This run uses the ASAP7 PDK with modified .lib files. The gates' delay, capacitance and power values were changed, so the results differ from those of the original ASAP7. The other PDK files (.lef, .gds, wire RC) are unchanged.

[src/rtl/mul4_frame_counter.sv]
// Counts multiples of 4 per FRAME_LEN-sample frame; result registered on the edge taking the last sample.
// Backpressure: in_ready drops while a result waits in HOLD for cnt_ready.
module mul4_frame_counter #(
  parameter int FRAME_LEN = 8
) (
  input  logic       clk,
  input  logic       rst_n,
  input  logic       in_valid,
  input  logic [3:0] in_data,
  output logic       in_ready,
  output logic       mul_flag,
  output logic       flag_valid,
  output logic [4:0] cnt,
  output logic       cnt_valid,
  input  logic       cnt_ready
);

  typedef enum logic {COLLECT = 1'b0, HOLD = 1'b1} state_t;

  localparam logic [4:0] LAST_IDX = 5'(FRAME_LEN - 1);

  state_t     state;
  logic [4:0] idx;
  logic [4:0] acc;
  logic       is_mul;
  logic [4:0] acc_next;

  assign in_ready = (state == COLLECT);
  assign is_mul   = (in_data[1:0] == 2'b00);
  assign acc_next = acc + {4'b0000, is_mul};

  always_ff @(posedge clk or negedge rst_n) begin
    if (!rst_n) begin
      state      <= COLLECT;
      idx        <= 5'd0;
      acc        <= 5'd0;
      cnt        <= 5'd0;
      cnt_valid  <= 1'b0;
      mul_flag   <= 1'b0;
      flag_valid <= 1'b0;
    end else begin
      flag_valid <= 1'b0;
      case (state)
        COLLECT: begin
          if (in_valid) begin
            mul_flag   <= is_mul;
            flag_valid <= 1'b1;
            if (idx == LAST_IDX) begin
              // Result includes the closing sample; accumulator max is FRAME_LEN so 5 bits never wrap.
              cnt       <= acc_next;
              cnt_valid <= 1'b1;
              idx       <= 5'd0;
              acc       <= 5'd0;
              state     <= HOLD;
            end else begin
              idx <= idx + 5'd1;
              acc <= acc_next;
            end
          end
        end
        HOLD: begin
          if (cnt_ready) begin
            cnt_valid <= 1'b0;
            state     <= COLLECT;
          end
        end
        default: state <= COLLECT;
      endcase
    end
  end

endmodule

[config.mk]
export PLATFORM = asap7
export DESIGN_NAME = mul4_frame_counter
export DESIGN_NICKNAME = d
export VERILOG_FILES = /design/src/rtl/mul4_frame_counter.sv
export SDC_FILE = /design/constraint.sdc
export NUM_CORES = 1
export LEC_CHECK = 0
export BC_NLDM_LIB_FILES = /design/modified/asap7sc7p5t_AO_RVT_FF_nldm_211120.lib /design/modified/asap7sc7p5t_INVBUF_RVT_FF_nldm_220122.lib /design/modified/asap7sc7p5t_OA_RVT_FF_nldm_211120.lib /design/modified/asap7sc7p5t_SIMPLE_RVT_FF_nldm_211120.lib /design/modified/asap7sc7p5t_SEQ_RVT_FF_nldm_220123.lib
export CORE_ASPECT_RATIO = 1.2
export CORE_MARGIN = 1.2
export CORE_UTILIZATION = 30
export CORNER = BC
export DETAILED_ROUTE_END_ITERATION = 16
export DONT_BUFFER_PORTS = 1
export GPL_TIMING_DRIVEN = 0
export PLACE_DENSITY = 0.58
export SLEW_MARGIN = 20
export SYNTH_ARGS = -nofsm -noshare
export SYNTH_HDL_FRONTEND = slang
export SYNTH_SLANG_ARGS = --single-unit
export TNS_END_PERCENT = 20
[constraint.sdc]
# times in ps, capacitances in fF
create_clock -name clk -period 230 [get_ports clk]
set_input_delay 34.5 -clock clk [delete_from_list [all_inputs] [get_ports clk]]
set_output_delay 34.5 -clock clk [all_outputs]
set_load 10 [all_outputs]
[asap7_excerpts/config.mk]
# Excerpt of asap7/config.mk
# The design's config.mk overrides what is set with ?=.
export DONT_USE_CELLS          = *x1p*_ASAP7* *xp*_ASAP7*
export DONT_USE_CELLS          += SDF* ICG*
export PLACE_DENSITY ?= 0.60
export MIN_ROUTING_LAYER       ?= M2
export MIN_CLK_ROUTING_LAYER   ?= M4
export MAX_ROUTING_LAYER       ?= M7
[asap7_excerpts/tech.lef]
# Excerpt of asap7/lef/asap7_tech_1x_201209.lef
LAYER M1
  TYPE ROUTING ;
  DIRECTION VERTICAL ;
  PITCH 0.036 ;
  WIDTH 0.018 ;
END M1
LAYER M2
  TYPE ROUTING ;
  DIRECTION HORIZONTAL ;
  WIDTH 0.018 ;
  PITCH 0.045 0.036 ;
END M2
LAYER M3
  TYPE ROUTING ;
  DIRECTION VERTICAL ;
  PITCH 0.036 ;
  WIDTH 0.018 ;
END M3
LAYER M4
  TYPE ROUTING ;
  DIRECTION HORIZONTAL ;
  PITCH 0.048 ;
  WIDTH 0.024 ;
END M4
LAYER M5
  TYPE ROUTING ;
  DIRECTION VERTICAL ;
  PITCH 0.048 ;
  WIDTH 0.024 ;
END M5
LAYER M6
  TYPE ROUTING ;
  DIRECTION HORIZONTAL ;
  PITCH 0.064 ;
  WIDTH 0.032 ;
END M6
LAYER M7
  TYPE ROUTING ;
  DIRECTION VERTICAL ;
  PITCH 0.064 ;
  WIDTH 0.032 ;
  TYPE ROUTING ;
  DIRECTION VERTICAL ;
END M7
# Excerpt of asap7/lef/asap7sc7p5t_28_R_1x_220121a.lef
SITE asap7sc7p5t
  CLASS CORE ;
  SIZE 0.054 BY 0.270 ;
END asap7sc7p5t
[asap7_excerpts/setRC.tcl]
# Excerpt of asap7/setRC.tcl
# Resistance in kohm and capacitance in fF, per um of wire. Final timing uses extracted values instead.
set_layer_rc -layer M2 -resistance 4.62311E-02 -capacitance 1.84542E-01
set_layer_rc -layer M3 -resistance 3.63251E-02 -capacitance 1.53955E-01
set_layer_rc -layer M4 -resistance 2.03083E-02 -capacitance 1.89434E-01
set_layer_rc -layer M5 -resistance 1.93005E-02 -capacitance 1.71593E-01
set_layer_rc -layer M6 -resistance 1.18619E-02 -capacitance 1.76146E-01
set_layer_rc -layer M7 -resistance 1.25311E-02 -capacitance 1.47030E-01
set_wire_rc -signal -resistance 3.23151E-02 -capacitance 1.73323E-01
set_wire_rc -clock -resistance 5.13971E-02 -capacitance 1.44549E-01
[asap7_excerpts/modified/cells.lib]
/* Modified .lib (not the original ASAP7 values) */
/* An excerpt, not the whole library; the values are the modified ones that the flow read. Cells:
   for some kinds of gate, the type with the most total area after synthesis (run 1). Some cells of
   the worst setup path after layout (run 1) are included. Delay tables are given for some arcs of
   that path, cut to the rows and columns near its slews and loads. The other tables are samples,
   cut to their first index points. Units and nominal conditions, the same in each file, are given
   once. Other cells, attributes and tables are omitted. */
/* /design/modified/asap7sc7p5t_AO_RVT_FF_nldm_211120.lib (modified) */
library (asap7sc7p5t_AO_RVT_FF_nldm_211120) {
  delay_model : table_lookup;
  capacitive_load_unit (1,ff);
  leakage_power_unit : "1pW";
  time_unit : "1ps";
  voltage_unit : "1V";
  nom_voltage : 0.77;
  lu_table_template (delay_template_7x7_x1) {
    variable_1 : input_net_transition;
    variable_2 : total_output_net_capacitance;
  }
  power_lut_template (power_template_7x7_x1) {
    variable_1 : input_transition_time;
    variable_2 : total_output_net_capacitance;
  }
  cell (AO21x1_ASAP7_75t_R) {
    area : 0.08748;
    leakage_power () {
      value : 58.2307;
    }
    pin (Y) {
      direction : output;
      function : "(A1 * A2) + (B)";
      internal_power () {
        related_pin : "B";
        when : "(!A1 * !A2)";
        rise_power (power_template_7x7_x1) {
          index_1 ("5, 10, 20");
          index_2 ("0.72, 1.44, 2.88");
          values ( \
            "0.14823, 0.155203, 0.161251", \
            "0.141113, 0.146851, 0.15311", \
            "0.136945, 0.142147, 0.148757" \
          );
        }
      }
    }
    pin (A1) {
      direction : input;
      capacitance : 0.607608;
    }
    pin (A2) {
      direction : input;
      capacitance : 0.62149;
    }
    pin (B) {
      direction : input;
      capacitance : 0.621774;
    }
  }
  cell (AO31x2_ASAP7_75t_R) {
    area : 0.23328;
    pin (Y) {
      direction : output;
      function : "(A1 * A2 * A3) + (B)";
      timing () {
        related_pin : "A1";
        timing_sense : positive_unate;
        timing_type : combinational;
        cell_rise (delay_template_7x7_x1) {
          index_1 ("5, 10, 20");
          index_2 ("1.44, 2.88");
          values ( \
            "18.4374, 21.5008", \
            "20.1137, 23.1776", \
            "23.0914, 26.158" \
          );
        }
      }
    }
    pin (A1) {
      direction : input;
      capacitance : 1.21188;
    }
    pin (A2) {
      direction : input;
      capacitance : 1.13452;
    }
    pin (A3) {
      direction : input;
      capacitance : 1.12465;
    }
    pin (B) {
      direction : input;
      capacitance : 0.976052;
    }
  }
}
/* /design/modified/asap7sc7p5t_INVBUF_RVT_FF_nldm_220122.lib (modified) */
library (asap7sc7p5t_INVBUF_RVT_FF_nldm_211120) {
  lu_table_template (delay_template_7x7_x1) {
    variable_1 : input_net_transition;
    variable_2 : total_output_net_capacitance;
  }
  cell (BUFx6f_ASAP7_75t_R) {
    area : 0.1458;
    leakage_power () {
      value : 208.744;
    }
    pin (Y) {
      direction : output;
      function : "A";
      timing () {
        related_pin : "A";
        timing_sense : positive_unate;
        timing_type : combinational;
        cell_rise (delay_template_7x7_x1) {
          index_1 ("5, 10");
          index_2 ("2.88, 5.76, 11.52");
          values ( \
            "10.7324, 12.3632, 15.1832", \
            "12.245, 13.8675, 16.663" \
          );
        }
      }
    }
    pin (A) {
      direction : input;
      capacitance : 1.54647;
    }
  }
  cell (INVx1_ASAP7_75t_R) {
    area : 0.04374;
    leakage_power () {
      value : 39.7918;
    }
    pin (Y) {
      direction : output;
      function : "!A";
      timing () {
        related_pin : "A";
        timing_sense : negative_unate;
        timing_type : combinational;
        cell_rise (delay_template_7x7_x1) {
          index_1 ("5, 10");
          index_2 ("0.72, 1.44, 2.88");
          values ( \
            "3.65512, 5.04493, 7.76641", \
            "4.69528, 6.22841, 8.93762" \
          );
        }
      }
    }
    pin (A) {
      direction : input;
      capacitance : 0.60167;
    }
  }
}
/* /design/modified/asap7sc7p5t_OA_RVT_FF_nldm_211120.lib (modified) */
library (asap7sc7p5t_OA_RVT_FF_nldm_211120) {
  lu_table_template (delay_template_7x7_x1) {
    variable_1 : input_net_transition;
    variable_2 : total_output_net_capacitance;
  }
  cell (OAI21x1_ASAP7_75t_R) {
    area : 0.11664;
    leakage_power () {
      value : 86.0801;
    }
    pin (Y) {
      direction : output;
      function : "(!A1 * !A2) + (!B)";
      timing () {
        related_pin : "A1";
        timing_sense : negative_unate;
        timing_type : combinational;
        cell_rise (delay_template_7x7_x1) {
          index_1 ("5, 10");
          index_2 ("0.72, 1.44, 2.88");
          values ( \
            "5.56559, 6.96423, 9.67031", \
            "6.66455, 8.04124, 10.7556" \
          );
        }
      }
    }
    pin (A1) {
      direction : input;
      capacitance : 1.16486;
    }
    pin (A2) {
      direction : input;
      capacitance : 1.01418;
    }
    pin (B) {
      direction : input;
      capacitance : 1.29616;
    }
  }
}
/* /design/modified/asap7sc7p5t_SIMPLE_RVT_FF_nldm_211120.lib (modified) */
library (asap7sc7p5t_SIMPLE_RVT_FF_nldm_250407) {
  lu_table_template (delay_template_7x7) {
    variable_1 : input_net_transition;
    variable_2 : total_output_net_capacitance;
  }
  power_lut_template (power_template_7x7) {
    variable_1 : input_transition_time;
    variable_2 : total_output_net_capacitance;
  }
  cell (AND2x2_ASAP7_75t_R) {
    area : 0.08748;
    cell_leakage_power : 70.3699;
    leakage_power () {
      value : 70.3699;
    }
    pin (Y) {
      direction : output;
      function : "(A * B)";
    }
    pin (A) {
      direction : input;
      capacitance : 0.689943;
    }
    pin (B) {
      direction : input;
      capacitance : 0.703953;
    }
  }
  cell (AND2x4_ASAP7_75t_R) {
    area : 0.1458;
    pin (Y) {
      direction : output;
      function : "(A * B)";
      timing () {
        related_pin : "A";
        timing_sense : positive_unate;
        timing_type : combinational;
        cell_rise (delay_template_7x7) {
          index_1 ("20, 40, 80");
          index_2 ("2.88, 5.76");
          values ( \
            "19.3607, 22.2515", \
            "22.1526, 25.0996", \
            "25.8856, 28.9138" \
          );
        }
      }
    }
    pin (A) {
      direction : input;
      capacitance : 1.37651;
    }
    pin (B) {
      direction : input;
      capacitance : 1.32651;
    }
  }
  cell (AND4x2_ASAP7_75t_R) {
    area : 0.11664;
    pin (Y) {
      direction : output;
      function : "(A * B * C * D)";
      timing () {
        related_pin : "D";
        timing_sense : positive_unate;
        timing_type : combinational;
        cell_rise (delay_template_7x7) {
          index_1 ("80, 160");
          index_2 ("2.88, 5.76, 11.52");
          values ( \
            "40.7455, 47.0138, 57.5128", \
            "45.3184, 51.7722, 62.4453" \
          );
        }
      }
    }
    pin (A) {
      direction : input;
      capacitance : 0.801355;
    }
    pin (B) {
      direction : input;
      capacitance : 0.748643;
    }
    pin (C) {
      direction : input;
      capacitance : 0.745868;
    }
    pin (D) {
      direction : input;
      capacitance : 0.7675;
    }
  }
  cell (NAND2x1_ASAP7_75t_R) {
    area : 0.08748;
    cell_leakage_power : 52.5764;
    leakage_power () {
      value : 52.5764;
    }
    pin (Y) {
      direction : output;
      function : "(!A) + (!B)";
      timing () {
        related_pin : "A";
        timing_sense : negative_unate;
        timing_type : combinational;
        cell_rise (delay_template_7x7) {
          index_1 ("5, 10");
          index_2 ("0.72, 1.44, 2.88");
          values ( \
            "5.89375, 7.41547, 10.3735", \
            "7.13942, 8.67023, 11.6484" \
          );
        }
      }
    }
    pin (A) {
      direction : input;
      capacitance : 1.03582;
    }
    pin (B) {
      direction : input;
      capacitance : 1.03733;
    }
  }
  cell (NOR3x1_ASAP7_75t_R) {
    area : 0.16038;
    cell_leakage_power : 34.9104;
    leakage_power () {
      value : 34.9104;
    }
    pin (Y) {
      direction : output;
      function : "(!A * !B * !C)";
      timing () {
        related_pin : "A";
        timing_sense : negative_unate;
        timing_type : combinational;
        cell_rise (delay_template_7x7) {
          index_1 ("5, 10, 20");
          index_2 ("0.72, 1.44, 2.88");
          values ( \
            "4.91183, 6.42306, 9.32835", \
            "5.90941, 7.44089, 10.3544", \
            "7.16976, 9.18577, 12.5268" \
          );
        }
      }
    }
    pin (A) {
      direction : input;
      capacitance : 1.77969;
    }
    pin (B) {
      direction : input;
      capacitance : 1.73165;
    }
    pin (C) {
      direction : input;
      capacitance : 1.68293;
    }
  }
  cell (OR3x1_ASAP7_75t_R) {
    area : 0.08748;
    cell_leakage_power : 50.2366;
    leakage_power () {
      value : 50.2366;
    }
    pin (Y) {
      direction : output;
      function : "(A) + (B) + (C)";
      timing () {
        related_pin : "A";
        timing_sense : positive_unate;
        timing_type : combinational;
        cell_rise (delay_template_7x7) {
          index_1 ("5, 10");
          index_2 ("0.72, 1.44");
          values ( \
            "8.28799, 10.0149", \
            "9.45553, 11.1846" \
          );
        }
      }
    }
    pin (A) {
      direction : input;
      capacitance : 0.83673;
    }
    pin (B) {
      direction : input;
      capacitance : 0.784879;
    }
    pin (C) {
      direction : input;
      capacitance : 0.827223;
    }
  }
  cell (TIEHIx1_ASAP7_75t_R) {
    area : 0.04374;
    cell_leakage_power : 0.596744;
    leakage_power () {
      value : 0.596744;
    }
    pin (H) {
      direction : output;
      function : "1";
    }
  }
  cell (XNOR2x2_ASAP7_75t_R) {
    area : 0.16038;
    cell_leakage_power : 117.317;
    leakage_power () {
      value : 117.317;
    }
    pin (Y) {
      direction : output;
      function : "(A * B) + (!A * !B)";
      timing () {
        related_pin : "A";
        timing_sense : non_unate;
        timing_type : combinational;
        cell_rise (delay_template_7x7) {
          index_1 ("5, 10");
          index_2 ("1.44, 2.88");
          values ( \
            "26.7485, 29.6735", \
            "28.239, 31.1709" \
          );
        }
      }
      internal_power () {
        related_pin : "B";
        rise_power (power_template_7x7) {
          index_1 ("5, 10, 20");
          index_2 ("1.44, 2.88, 5.76");
          values ( \
            "2.39596, 2.43377, 2.46586", \
            "2.37307, 2.40862, 2.44267", \
            "2.35919, 2.39545, 2.42982" \
          );
        }
      }
    }
    pin (A) {
      direction : input;
      capacitance : 1.12553;
    }
    pin (B) {
      direction : input;
      capacitance : 1.05491;
    }
  }
}
/* /design/modified/asap7sc7p5t_SEQ_RVT_FF_nldm_220123.lib (modified) */
library (asap7sc7p5t_SEQ_RVT_FF_nldm_220123) {
  lu_table_template (delay_template_7x7) {
    variable_1 : input_net_transition;
    variable_2 : total_output_net_capacitance;
  }
  power_lut_template (passive_power_template_7x1) {
    variable_1 : input_transition_time;
  }
  cell (DFFASRHQNx1_ASAP7_75t_R) {
    area : 0.37908;
    leakage_power () {
      value : 135.376;
    }
    pin (QN) {
      direction : output;
      function : "IQN";
      timing () {
        related_pin : "CLK";
        timing_sense : non_unate;
        timing_type : rising_edge;
        cell_rise (delay_template_7x7) {
          index_1 ("20, 40");
          index_2 ("11.52, 23.04");
          values ( \
            "104.331, 146.108", \
            "109.663, 151.466" \
          );
        }
      }
    }
    pin (CLK) {
      direction : input;
      capacitance : 0.62894;
      internal_power () {
        when : "(!D * !RESETN * !SETN * !QN)";
        rise_power (passive_power_template_7x1) {
          index_1 ("5, 10, 20");
          values ( \
            "0.585375, 0.576905, 0.568701" \
          );
        }
      }
    }
    pin (D) {
      direction : input;
      capacitance : 0.779286;
    }
    pin (RESETN) {
      direction : input;
      capacitance : 1.00364;
    }
    pin (SETN) {
      direction : input;
      capacitance : 1.45558;
    }
    ff (IQN,IQNN) {
      clear : "!SETN";
      clocked_on : "CLK";
      next_state : "!D";
      preset : "!RESETN";
    }
  }
}
(results with the modified .lib)
Word level (Yosys, flattened, before mapping)
Cells that the tools add are included.

Add/subtract/negate cells: 2. Reduce and logical (&&, ||, !) cells: 4. Multiplexer cells: 12. Eq/ne operators: 4. Bitwise operators: 1.

Operators with widths (count): 5-bit two-way mux (2); 1-bit two-way mux (8); 3-bit AND reduction (2); 5-bit by 1-bit adder with 5-bit output (1); 5-bit by 1-bit adder with 5-bit output (second input constant) (1); 5-bit by 3-bit equality test with 1-bit output (second input constant) (1); 2-bit inequality test (second input constant) (2); 1-bit one-hot mux with 2 select lines (2); 2-bit logical NOT (1); 2-bit by 1-bit inequality test with 1-bit output (second input constant) (1); 2-bit AND reduction (1); 1-bit inverter (1).

Flip-flop bits (word level): 19. Input port bits: 8. Output and inout bits: 9.

Longest topological paths before layout
Gate-level depths: netlist (run 1).

Word-level depth: 4. Depth in mapped cells: 5. Depth with buffers taken out: 4.

Worst setup path before layout (run 1)
OpenSTA, ideal clock, no wires.

Path kind: reg-to-reg. Start point: register state. End point: register cnt[4]. Path slack: 2.3 ps. Cell stages (with the launch flop): 4. Arrival: 207.4 ps. Library setup time: 20.3 ps. Cells stage by stage: DFFASRHQNx1 AND4x2 AND2x4 AO31x2.

Word-level cells in the longest chain between the ends: 2.

Ends and longest elaborated chain: start: declaration (RTL line 22) `state_t state;`; start signal: assignment (RTL line 34) `state <= COLLECT;`; start signal: assignment (RTL line 54) `state <= HOLD;`; start signal: assignment (RTL line 64) `state <= COLLECT;`; 1-bit inverter (no source line); 3-bit AND reduction (no source line); end signal: assignment (RTL line 50) `cnt <= acc_next;`; end: declaration (RTL line 13) `output logic [4:0] cnt,`.

No other way between the ends. A chain may end at the register's enable or synchronous reset.

Final worst setup path (run 1)
Ends and elaborated chain as after synthesis.

Use of the excerpt's cells after synthesis (run 1)
Cells by type: DFFASRHQNx1 (count 19, area of all instances 7.203 µm²); XNOR2x2 (count 5, area of all instances 0.802 µm²); AO21x1 (count 9, area of all instances 0.787 µm²); OAI21x1 (count 6, area of all instances 0.700 µm²); INVx1 (count 14, area of all instances 0.612 µm²); NOR3x1 (count 3, area of all instances 0.481 µm²); OR3x1 (count 5, area of all instances 0.437 µm²); AND2x2 (count 4, area of all instances 0.350 µm²); NAND2x1 (count 4, area of all instances 0.350 µm²); BUFx6f (count 2, area of all instances 0.292 µm²); AO31x2 (count 1, area of all instances 0.233 µm²); AND2x4 (count 1, area of all instances 0.146 µm²); AND4x2 (count 1, area of all instances 0.117 µm²); TIEHIx1 (count 1, area of all instances 0.044 µm²); types not in the excerpt (17) (count 23, area of all instances 2.945 µm²); total (count 98, area of all instances 15.499 µm²).

Cell delays on the worst setup path of the routed design (run 1)
Loads are pin plus wire capacitance. Wire resistance can move a delay away from a plain table lookup.

Path kind: reg-to-reg. Clock arrival at the launching flip-flop: 35.4 ps.

Arcs: DFFASRHQNx1 (timing arc CLK to QN, transitions rise to rise, input wire delay 0.0 ps, input transition 30.1 ps, load capacitance 15.16 fF, arc delay 119.6 ps); AND4x2 (timing arc D to Y, transitions rise to rise, input wire delay 1.0 ps, input transition 137.4 ps, load capacitance 7.57 fF, arc delay 53.0 ps); AND2x4 (timing arc A to Y, transitions rise to rise, input wire delay 2.0 ps, input transition 38.9 ps, load capacitance 1.26 fF, arc delay 20.3 ps); AO31x2 (timing arc A1 to Y, transitions rise to rise, input wire delay 0.1 ps, input transition 8.3 ps, load capacitance 0.81 fF, arc delay 18.2 ps).

Arrival: 249.7 ps. Required time: 249.0 ps. Path slack: -0.7 ps.

(results with the modified .lib)
==> results of run 1 <==
-- metal layers --
metal | share of wire (%) | wire (um) | track usage, %
M2 | 38 | 94 | 7.83
M3 | 47 | 118 | 6.69
M4 | 8.8 | 22 | 1.13
M5 | 5.6 | 14 | 2.06
M6 | 0 | 0 | 0
M7 | 0 | 0 | 0
-- worst max path at each step --
stage	to	slack [ps]	cells past startpoint
CTS	cnt[4]	-0.9	3
floorplan	cnt[4]	2	3
detailed placement	cnt[4]	-6	3
finish	cnt[4]	-0.7	3
global placement	cnt[4]	-7	3
global route	cnt[4]	-5	3
-- layout by cell type (no fill, tap or decap) --
cell type / netlist / routed
DFFASRHQNx1: 19 / 19
TIEHIx1: 1 / 19
INVx1: 14 / 14
AO21x1: 9 / 9
BUFx2: 0 / 7
OAI21x1: 6 / 6
OR3x1: 5 / 5
XNOR2x2: 5 / 5
NAND2x1: 4 / 4
AND2x2: 4 / 4
NOR3x1: 3 / 3
OAI22x1: 3 / 3
BUFx6f: 2 / 2
OA21x2: 2 / 2
OR4x1: 2 / 2
OR2x2: 2 / 2
AND3x1: 2 / 2
NAND2x2: 1 / 1
AND4x2: 1 / 1
BUFx3: 1 / 1
NOR2x1: 1 / 1
XOR2x2: 1 / 1
OA22x2: 1 / 1
OA221x2: 1 / 1
AO22x1: 1 / 1
AND2x4: 1 / 1
OR5x1: 1 / 1
AOI21x1: 1 / 1
AO31x2: 1 / 1
OA211x2: 1 / 1
AO211x2: 1 / 1
XNOR2x1: 1 / 1
INVx3: 0 / 1
-- Yosys cell counts (3+ instances only) --
master | instances | share of area (%)
AND2x2 | 4 | 2.3
OAI21x1 | 6 | 4.5
OAI22x1 | 3 | 2.8
NOR3x1 | 3 | 3.1
XNOR2x2 | 5 | 5.2
NAND2x1 | 4 | 2.3
INVx1 | 14 | 4.0
OR3x1 | 5 | 2.8
AO21x1 | 9 | 5.1
DFFASRHQNx1 | 19 | 46
-- state kept, by name, indices dropped and copies added, names as in the netlist --
signal,flops
flag_valid,1
mul_flag,1
cnt_valid,1
state,1
cnt,5
acc,5
idx,5
-- final cells by class --
type	count	share of cell area, %
multi-input cells	61	39.2
clock inverters	1	0.394
repair buffers	4	1.58
plain buffers	3	2.05
flip-flops and latches	19	38.9
inverters	14	3.31
tie cells	19	4.49
clock buffers	3	1.18
well taps	56	8.83
-- power breakdown --
group	switching (mW)	internal [mW]
logic	0.201	0.172
registers	0.0655	0.344
clock network	0.0481	0.0210
total	0.315	0.538
-- worst reg2reg max path: stages (launching register included) --
cell	delay [ps]
DFFASRHQNx1	120
AND4x2	54
AND2x4	22
AO31x2	18
-- what timing repair did --
| item | in CTS | in global routing |
|---|---|---|
| endpoints found under the setup margin | 6 | 2 |
| endpoints found under the hold margin | 21 | 0 |
| hold buffers | 4 | 0 |
| pin swaps | 2 | 0 |
-- metrics by stage --
| step | hold slack (ps) | cell area [sq um] | setup TNS [ps] | total power, mW | worst slack (ps) |
|---|---|---|---|---|---|
| CTS | 1.77 | 18.5 | -0.897 | 0.856 | -0.897 |
| detailed placement | 11.8 | 17.9 | -6.27 | 0.789 | -6.27 |
| global placement | 11.8 | 17.9 | -6.72 | 0.785 | -6.72 |
| finish | 1.25 | 18.5 | -0.744 | 0.852 | -0.744 |
| global route | 0.575 | 18.5 | -6.92 | 0.877 | -5.32 |
| floorplan | 11.5 | 16.3 | 0 | 0.764 | 2.27 |
-- logic make-up (layout without fill, tap and decap cells) --
kind of cell    count (synthesis)  after routing  synth area share, %
simple gates                   27             27                 18.0
flops                          19             19                 46.5
compound gates                 27             27                 21.5
xor+xnor                        7              7                 7.34
other cells                     1             19                0.282
buf+inv                        17             25                 6.40
==> reports/metrics.yaml, run 1 <==
setup_path:
  path_buf_inv: 0
  cp.arrival_ps: 250
  reg2reg_slack_ps: -0.7
  required_ps: 249
  crit_path_start_kind: "flop"
  slowest_stage: "DFFASRHQNx1"
  r2r_cells: 3
  path_class: "flop to flop"
  r2r-end: "cnt[4]"
  critPathMaxFanout: 8
  r2r-start: "state"
  slowest_delay_ps: 120
  critPathLaunch: "state"
  critPathTopFamily: "flip-flops"
  crit_path_end_kind: "flop"
  cp_cell_sequence: "AND4x2, AND2x4, AO31x2"
floorplan:
  fp.dieW_um: 8.96
  initial_core_util_pct: 31.6
  rows: 28
  io_pins: 17
  core_area_sq_um: 49.0
  die_y_um: 10.3
  die_area_sq_um: 92.1
grt:
  grt_usage_pct: 3.60
  grt_pass1_vias: 883
  grt_pass1_wl_um: 430
  grt_max_degree: 20
  overflow: 0
sta:
  finalHoldViolCount: 0
  rsz0062_at_grt: "yes"
  fin_crit_sh_pct: 100
  max_slew_margin_pct: 57.1
  fmax_ghz: 4.33
  skew_ps: 4.59
  setup_viol: 1
  setup_ws_ps: -0.744
  tightest_slew_ps: 137
  final.min_clock_period_ps: 231
  drv_slew: 0
logic_synthesis:
  synth.yosys.warnings: 1
  netlist_instances: 98
  syn_area_per_cell_sq_um: 0.158
  synthArstFlopShare_pct: 100
  syn_area_sq_um: 15.5
  synthFlopType: "DFFASRHQNx1"
  ys_ff_latch: 19
  seq_area_frac_synth_pct: 46.5
  synth_cell_types: 31
power_and_ir_drop:
  power_density_nw_per_um2: 46100
  irDropWorstVdd_mv: 5.47
  leakage_nw: 5.95
detailed_routing:
  viasPerCell: 5.31
  vias: 956
  wl_per_cell_um: 1.39
  drt-total-wl_um: 250
  drtPass1Iterations: 4
  drt-initial-drc-count: 42
  ant_nets: 0
  route.detailed.drc: 0
layout:
  fin_nets: 133
  multi_input_area_sq_um: 7.26
  final_cells: 180
  layout-drive-gt1-share_pct: 26.6
  syn_to_final_growth_pct: 19.4
  fillCellCount: 235
  seq_area_sq_um: 7.20
  post-route-util_pct: 37.8
  n_antenna_cell: 0
clocking:
  cts_made_buffers: 3
  cts.clk_slew.worst_paths_ps: 30
  tritoncts: "done"
  cts_setup_buffers: 0
  clk_latency_ps: 36
  cts_resized: 0
  cts-htree-levels: 1
  cts-root-buf: "BUFx2"
  clock_sinks: 19
  cts_buffer_depth: 2
placed_design:
  portBuffers: 0
  place.gp.congestion: 0.507
  placed_cells: 172
  dpl.hpwl_um: 194
min_path:
  hold_start: "in_valid"
  min_path_cells: 3
  min_to: "idx[3]"
  hp-class: "input pin to flop"
flow_run:
  drv_cap: 0
outcome:
  run_status: "finished with violations"
  violations: "setup timing"
Power figures use the tool's default switching activity.
==> run 2: changes to the inputs <==
- clock period: 230 -> 280 ps (I/O delays scaled with it)
(results with the modified .lib)
==> reports/metrics.yaml, run 2 (synthesized netlist as in run 1, its figures left out) <==
detailed_routing:
  drt-total-wl_um: 250  # unchanged
  m3_length_um: 118  # unchanged
  top_layer: "M5"  # unchanged
  vias: 965  # was 956
  wl_per_cell_um: 1.39  # unchanged
  ant_nets: 0  # unchanged
  m2_length_um: 95  # was 94 um
  drt-initial-drc-count: 36  # was 42
  drtPass1Iterations: 4  # unchanged
  m4_length_um: 22  # unchanged
  route.detailed.drc: 0  # unchanged
  viasPerCell: 5.36  # was 5.31
sta:
  finalHoldViolCount: 0  # unchanged
  skew_ps: 4.50  # was 4.59 ps
  fin_crit_sh_pct: 86.9  # was 100%
  fin_tns_setup_ps: 0  # was -0.744 ps
  tightest_slew_ps: 138  # was 137 ps
  max_slew_margin_pct: 56.9  # was 57.1%
  drv_slew: 0  # unchanged
  rsz0062_at_grt: "no"  # was yes
  setup_viol: 0  # was 1
  setup_ws_ps: 36.7  # was -0.744 ps
  fmax_ghz: 4.11  # was 4.33 GHz
  final.min_clock_period_ps: 243  # was 231 ps
layout:
  final_cells: 180  # unchanged
  syn_to_final_growth_pct: 19.4  # unchanged
  layout-drive-gt1-share_pct: 26.6  # unchanged
  n_antenna_cell: 0  # unchanged
  most-common-layout-cells: "DFFASRHQNx1, TIEHIx1, INVx1"  # unchanged
  fin_nets: 133  # unchanged
  top_regs: "acc x5, cnt x5, idx x5"  # unchanged
  final_area_sq_um: 18.5  # unchanged
power_and_ir_drop:
  irDropWorstVdd_mv: 4.50  # was 5.47 mV
  p_total_mw: 0.701  # was 0.852 mW
  switching_share_pct: 37.0  # was 36.9%
  pwr-share-clk_pct: 8.1  # about the same
  switchingPower_mw: 0.259  # was 0.315 mW
  power_density_nw_per_um2: 37900  # was 46100 nW/um^2
  leakage_nw: 5.95  # about the same
  pwr-share-seq_pct: 48.1  # about the same
  internal_power_mw: 0.442  # was 0.538 mW
  p_comb_share_pct: 43.8  # about the same
clocking:
  cts.clk_slew.worst_paths_ps: 30  # about the same
  clk_latency_ps: 36  # about the same
  tritoncts: "done"  # unchanged
  clock_sinks: 19  # unchanged
  cts_buffer_depth: 2  # unchanged
  cts_made_buffers: 3  # unchanged
  cts-root-buf: "BUFx2"  # unchanged
  cts-htree-levels: 1  # unchanged
floorplan:
  io_pins: 17  # unchanged
  rows: 28  # unchanged
  core_area_sq_um: 49.0  # unchanged
  die_area_sq_um: 92.1  # unchanged
  initial_core_util_pct: 31.6  # unchanged
  fp.dieW_um: 8.96  # unchanged
  die_y_um: 10.3  # unchanged
min_path:
  hp-class: "input pin to flop"  # unchanged
placed_design:
  dpl.hpwl_um: 194  # unchanged
  place.gp.congestion: 0.507  # unchanged
  portBuffers: 0  # unchanged
  placed_cells: 172  # unchanged
  pre_cts_ws_ps: 43.7  # was -6.27 ps
  place_area_sq_um: 17.9  # unchanged
grt:
  overflow: 0  # unchanged
  grt_pass1_wl_um: 425  # was 430 um
  grt_pass1_vias: 875  # was 883
  grt_max_degree: 20  # unchanged
  grt_usage_pct: 3.56  # was 3.60%
outcome:
  run_status: "complete, no violations"  # was finished with violations
setup_path:
  path_class: "flop to flop"  # unchanged
  crit_path_start_kind: "flop"  # unchanged
  critPathMaxFanout: 8  # unchanged
  cp_cell_sequence: "AND4x2, AND2x4, AO31x2"  # unchanged
  required_ps: 299  # was 249 ps
  crit_path_end_kind: "flop"  # unchanged
  cp.arrival_ps: 262  # was 250 ps
  slowest_stage: "DFFASRHQNx1"  # unchanged
  slowest_delay_ps: 120  # about the same
flow_run:
  drv_cap: 0  # unchanged
run 2: cell counts in the layout (fill, tap and decap cells not counted):
Identical to the previous run, type by type.
run 2: final cells by class:
type                    count  area, sq um
plain buffers               3        0.379
clock buffers               3        0.219
clock inverters             1       0.0729
fillers                   233         30.5
inverters                  14        0.612
multi-input cells          61         7.26
flip-flops and latches     19         7.20
well taps                  56         1.63
tie cells                  19        0.831
repair buffers              4        0.292
run 2: path summary, 6_finish.rpt:
kind	depth (start not counted)	endpoint	startpoint	slack, ps
setup / recovery	3	cnt[4]	state	37
setup reg to reg	3	cnt[4]	state	37
hold reg to reg	2	cnt_valid	cnt_valid	60
max in group asynchronous	2	acc[1]	rst_n	247
min in group asynchronous	2	flag_valid	rst_n	12
hold / removal	2	cnt_valid	cnt_ready	4
run 2: power by group through the flow:
stage / Clock, mW / Combinational, mW / Sequential (mW)
2_1_floorplan: 0 / 0.290 / 0.338
3_3_place_gp: 0 / 0.303 / 0.342
3_5_place_dp: 0 / 0.305 / 0.343
4_1_cts: 0.0574 / 0.308 / 0.337
5_1_grt: 0.0607 / 0.319 / 0.341
6_report: 0.0569 / 0.307 / 0.337
run 2: worst max-delay path: cells and delay by family (launching register included):
family           cells  cell delay, ps
flip-flops           1             120
AO/OA/AOI/OAI        1              18
AND/OR/NAND/NOR      2              86
run 2: timing repair:
item | CTS | global route
hold buffers | 2 | 2
setup buffers | 0 | 0
hold endpoints to repair | 20 | 6
gates resized for setup | 0 | 0
run 2: routing by layer:
metal	track usage, %	vias up
M1	-	363
M2	7.75	550
M3	6.52	44
M4	1.18	8
M5	2.06	0
M6	0	0
M7	0	-
run 2: per-stage QoR:
stage | utilization, % | hold slack [ps]
floorplan | - | 19.0
global placement | 36.6 | 19.3
detailed placement | 36.6 | 19.3
CTS | 37.5 | 1.11
global route | 37.8 | 2.62
finish | 37.8 | 4.22
==> run 3: changes to the inputs <==
- ABC_AREA: not set -> 1
(results with the modified .lib)
==> reports/metrics.yaml, run 3 <==
outcome:
  run_status: "complete, no violations"  # unchanged
sta:
  fin_tns_setup_ps: 0  # unchanged
  rsz0062_at_grt: "no"  # unchanged
  tightest_slew_ps: 130  # was 138 ps
  drv_slew: 0  # unchanged
  final.min_clock_period_ps: 231  # was 243 ps
  finalHoldViolCount: 0  # unchanged
  skew_ps: 3.62  # was 4.50 ps
  fin_crit_sh_pct: 82.6  # was 86.9%
  setup_viol: 0  # unchanged
  fmax_ghz: 4.32  # was 4.11 GHz
  setup_ws_ps: 48.6  # was 36.7 ps
  max_slew_margin_pct: 59.3  # was 56.9%
min_path:
  hold_start: "cnt_ready"  # unchanged
  min_path_cells: 2  # unchanged
  min_to: "state"  # was cnt_valid
  hp-class: "input pin to flop"  # unchanged
clocking:
  cts.clk_slew.worst_paths_ps: 27  # was 30 ps
  clock_sinks: 19  # unchanged
  cts-root-buf: "BUFx2"  # unchanged
  clk_latency_ps: 35  # was 36 ps
  cts_buffer_depth: 2  # unchanged
  cts_setup_buffers: 0  # unchanged
  cts_made_buffers: 3  # unchanged
  cts-htree-levels: 1  # unchanged
  tritoncts: "done"  # unchanged
detailed_routing:
  viasPerCell: 4.55  # was 5.36
  wl_per_cell_um: 1.25  # was 1.39 um
  ant_nets: 0  # unchanged
  drt-initial-drc-count: 13  # was 36
  drtPass1Iterations: 2  # was 4
  route.detailed.drc: 0  # unchanged
  drt-total-wl_um: 220  # was 250 um
  vias: 801  # was 965
floorplan:
  io_pins: 17  # unchanged
  rows: 28  # unchanged
  initial_core_util_pct: 31.3  # was 31.6%
  fp.dieW_um: 8.92  # was 8.96 um
  die_area_sq_um: 91.3  # was 92.1 sq um
  core_area_sq_um: 49.0  # unchanged
  die_y_um: 10.2  # was 10.3 um
layout:
  n_antenna_cell: 0  # unchanged
  final_cells: 176  # was 180
  fin_nets: 129  # was 133
  most-common-layout-cells: "INVx1, DFFASRHQNx1, TIEHIx1"  # was DFFASRHQNx1, TIEHIx1, INVx1
  layout-drive-gt1-share_pct: 20.0  # was 26.6%
  top_regs: "acc x5, cnt x5, idx x5"  # unchanged
  seq_area_sq_um: 7.20  # unchanged
  fillCellCount: 236  # was 233
  syn_to_final_growth_pct: 18.5  # was 19.4%
  multi_input_area_sq_um: 6.88  # was 7.26 sq um
placed_design:
  portBuffers: 0  # unchanged
  place.gp.congestion: 0.519  # was 0.507
  placed_cells: 170  # was 172
  dpl.hpwl_um: 178  # was 194 um
  pre_cts_ws_ps: 55.7  # was 43.7 ps
logic_synthesis:
  synth_top_area_share_pct: 47.0  # was 46.5%
  synthFlopType: "DFFASRHQNx1"  # unchanged
  seq_area_frac_synth_pct: 47.0  # was 46.5%
  synthTopCellsByArea: "DFFASRHQNx1, NAND2x1, OAI21x1"  # was DFFASRHQNx1, XNOR2x2, AO21x1
  netlist_instances: 96  # was 98
  syn_area_sq_um: 15.3  # was 15.5 sq um
  synth.yosys.warnings: 1  # unchanged
  yosysMostFrequentCell: "DFFASRHQNx1"  # unchanged
  ys_ff_latch: 19  # unchanged
  synth_cell_types: 19  # was 31
  synthTopCellsByCount: "DFFASRHQNx1, INVx1, NAND2x1"  # was DFFASRHQNx1, INVx1, AO21x1
  syn_area_per_cell_sq_um: 0.160  # was 0.158 sq um
  yosysTopAreaCell: "DFFASRHQNx1"  # unchanged
  synthArstFlopShare_pct: 100  # unchanged
grt:
  grt_max_degree: 20  # unchanged
  grt_pass1_vias: 866  # was 875
  grt_pass1_wl_um: 396  # was 425 um
  overflow: 0  # unchanged
  grt_usage_pct: 3.41  # was 3.56%
power_and_ir_drop:
  internal_power_mw: 0.368  # was 0.442 mW
  power_density_nw_per_um2: 32600  # was 37900 nW/um^2
  switching_share_pct: 37.8  # was 37.0%
  pwr-share-seq_pct: 49.6  # was 48.1%
  irDropWorstVdd_mv: 4.37  # was 4.50 mV
  pwr-share-clk_pct: 8.9  # was 8.1%
  switchingPower_mw: 0.224  # was 0.259 mW
  p_comb_share_pct: 41.5  # was 43.8%
  leakage_nw: 6.54  # was 5.95 nW
setup_path:
  r2r_cells: 6  # was 3
  slowest_stage: "DFFASRHQNx1"  # unchanged
  r2r-start: "state"  # unchanged
  cp.arrival_ps: 249  # was 262 ps
  cp_cell_sequence: "NAND2x2, INVx8, NAND3x2, BUFx12f, NAND2x2, OAI21x1"  # was AND4x2, AND2x4, AO31x2
  required_ps: 298  # was 299 ps
  crit_path_start_kind: "flop"  # unchanged
  slowest_delay_ps: 114  # was 120 ps
  reg2reg_slack_ps: 49  # was 37 ps
  r2r-end: "cnt[4]"  # unchanged
  critPathMaxFanout: 10  # was 8
  crit_top_cell: "NAND2x2"
  path_class: "flop to flop"  # unchanged
  crit_path_end_kind: "flop"  # unchanged
flow_run:
  drv_cap: 0  # unchanged
==> run 3: cell count changes after synthesis, sizes merged, moves of 5 or more <==
cell	previous run	this run
XOR2	1	6
OR3	5	0
INV	14	19
XNOR2	6	0
NOR2	1	7
NAND2	5	21
OAI21	6	12
AO21	9	2
==> run 3: cells by family after synthesis <==
| group | after synthesis | share of synthesized area (%) |
|---|---|---|
| AO/OA/AOI/OAI | 16 | 12.3 |
| XOR/XNOR | 6 | 6.47 |
| buffers and inverters | 20 | 7.80 |
| flip-flops | 19 | 47.0 |
| other | 1 | 0.285 |
| AND/OR/NAND/NOR | 34 | 26.2 |
==> run 3: worst max path at each step <==
stage / from / endpoint / cells past startpoint
finish: state / cnt[4] / 6
detailed placement: state / cnt[0] / 6
CTS: state / cnt[4] / 6
global placement: state / cnt[0] / 6
global route: state / cnt[4] / 6
floorplan: state / cnt[0] / 6
==> run 3: final cells by class <==
| cell class | instances | share of cell area, % |
|---|---|---|
| inverter | 19 | 5.14 |
| clock buffer | 3 | 1.20 |
| sequential | 19 | 39.7 |
| tap | 56 | 9.00 |
| timing repair buffer | 2 | 0.803 |
| buffer | 1 | 1.45 |
| clock inverter | 1 | 0.241 |
| tie | 19 | 4.58 |
| multi-input combinational | 56 | 37.9 |
==> run 3: worst max-delay path: cells and delay by family (launching register included) <==
kind | cells | cell delay (ps)
buffers and inverters | 2 | 27
AND/OR/NAND/NOR | 3 | 62
flip-flops | 1 | 114
AO/OA/AOI/OAI | 1 | 4
==> run 3: timing repair <==
item | CTS | global route
endpoints found under the hold margin | 20 | 0
hold buffers | 2 | 0
setup endpoints to repair | 0 | 0
resized for setup | 0 | 0
==> run 3: power groups by stage <==
stage	Sequential, mW	Clock (mW)	Combinational, mW
final	0.293	0.0525	0.246
after global routing	0.297	0.0565	0.257
after CTS	0.294	0.0538	0.248
after detailed placement	0.299	0	0.244
after global placement	0.298	0	0.243
after floorplan	0.296	0	0.233
==> run 3: stage by stage <==
step	utilization [%]	instance area [sq um]	hold WS, ps	total power [mW]
detailed placement	36.2	17.7	19.4	0.544
CTS	37.1	18.2	2.50	0.596
floorplan	-	16.1	19.0	0.529
global placement	36.2	17.7	19.3	0.541
global route	37.1	18.2	1.43	0.610
finish	37.1	18.2	2.09	0.592
==> run 3: routing by layer <==
metal | global-route usage [%] | vias to the layer above | routed length (um)
M7 | 0 | - | 0
M6 | 0 | 0 | 0
M5 | 0.810 | 0 | 7
M4 | 1.46 | 10 | 17
M3 | 7.37 | 26 | 113
M2 | 6.81 | 451 | 82
M1 | - | 314 | -
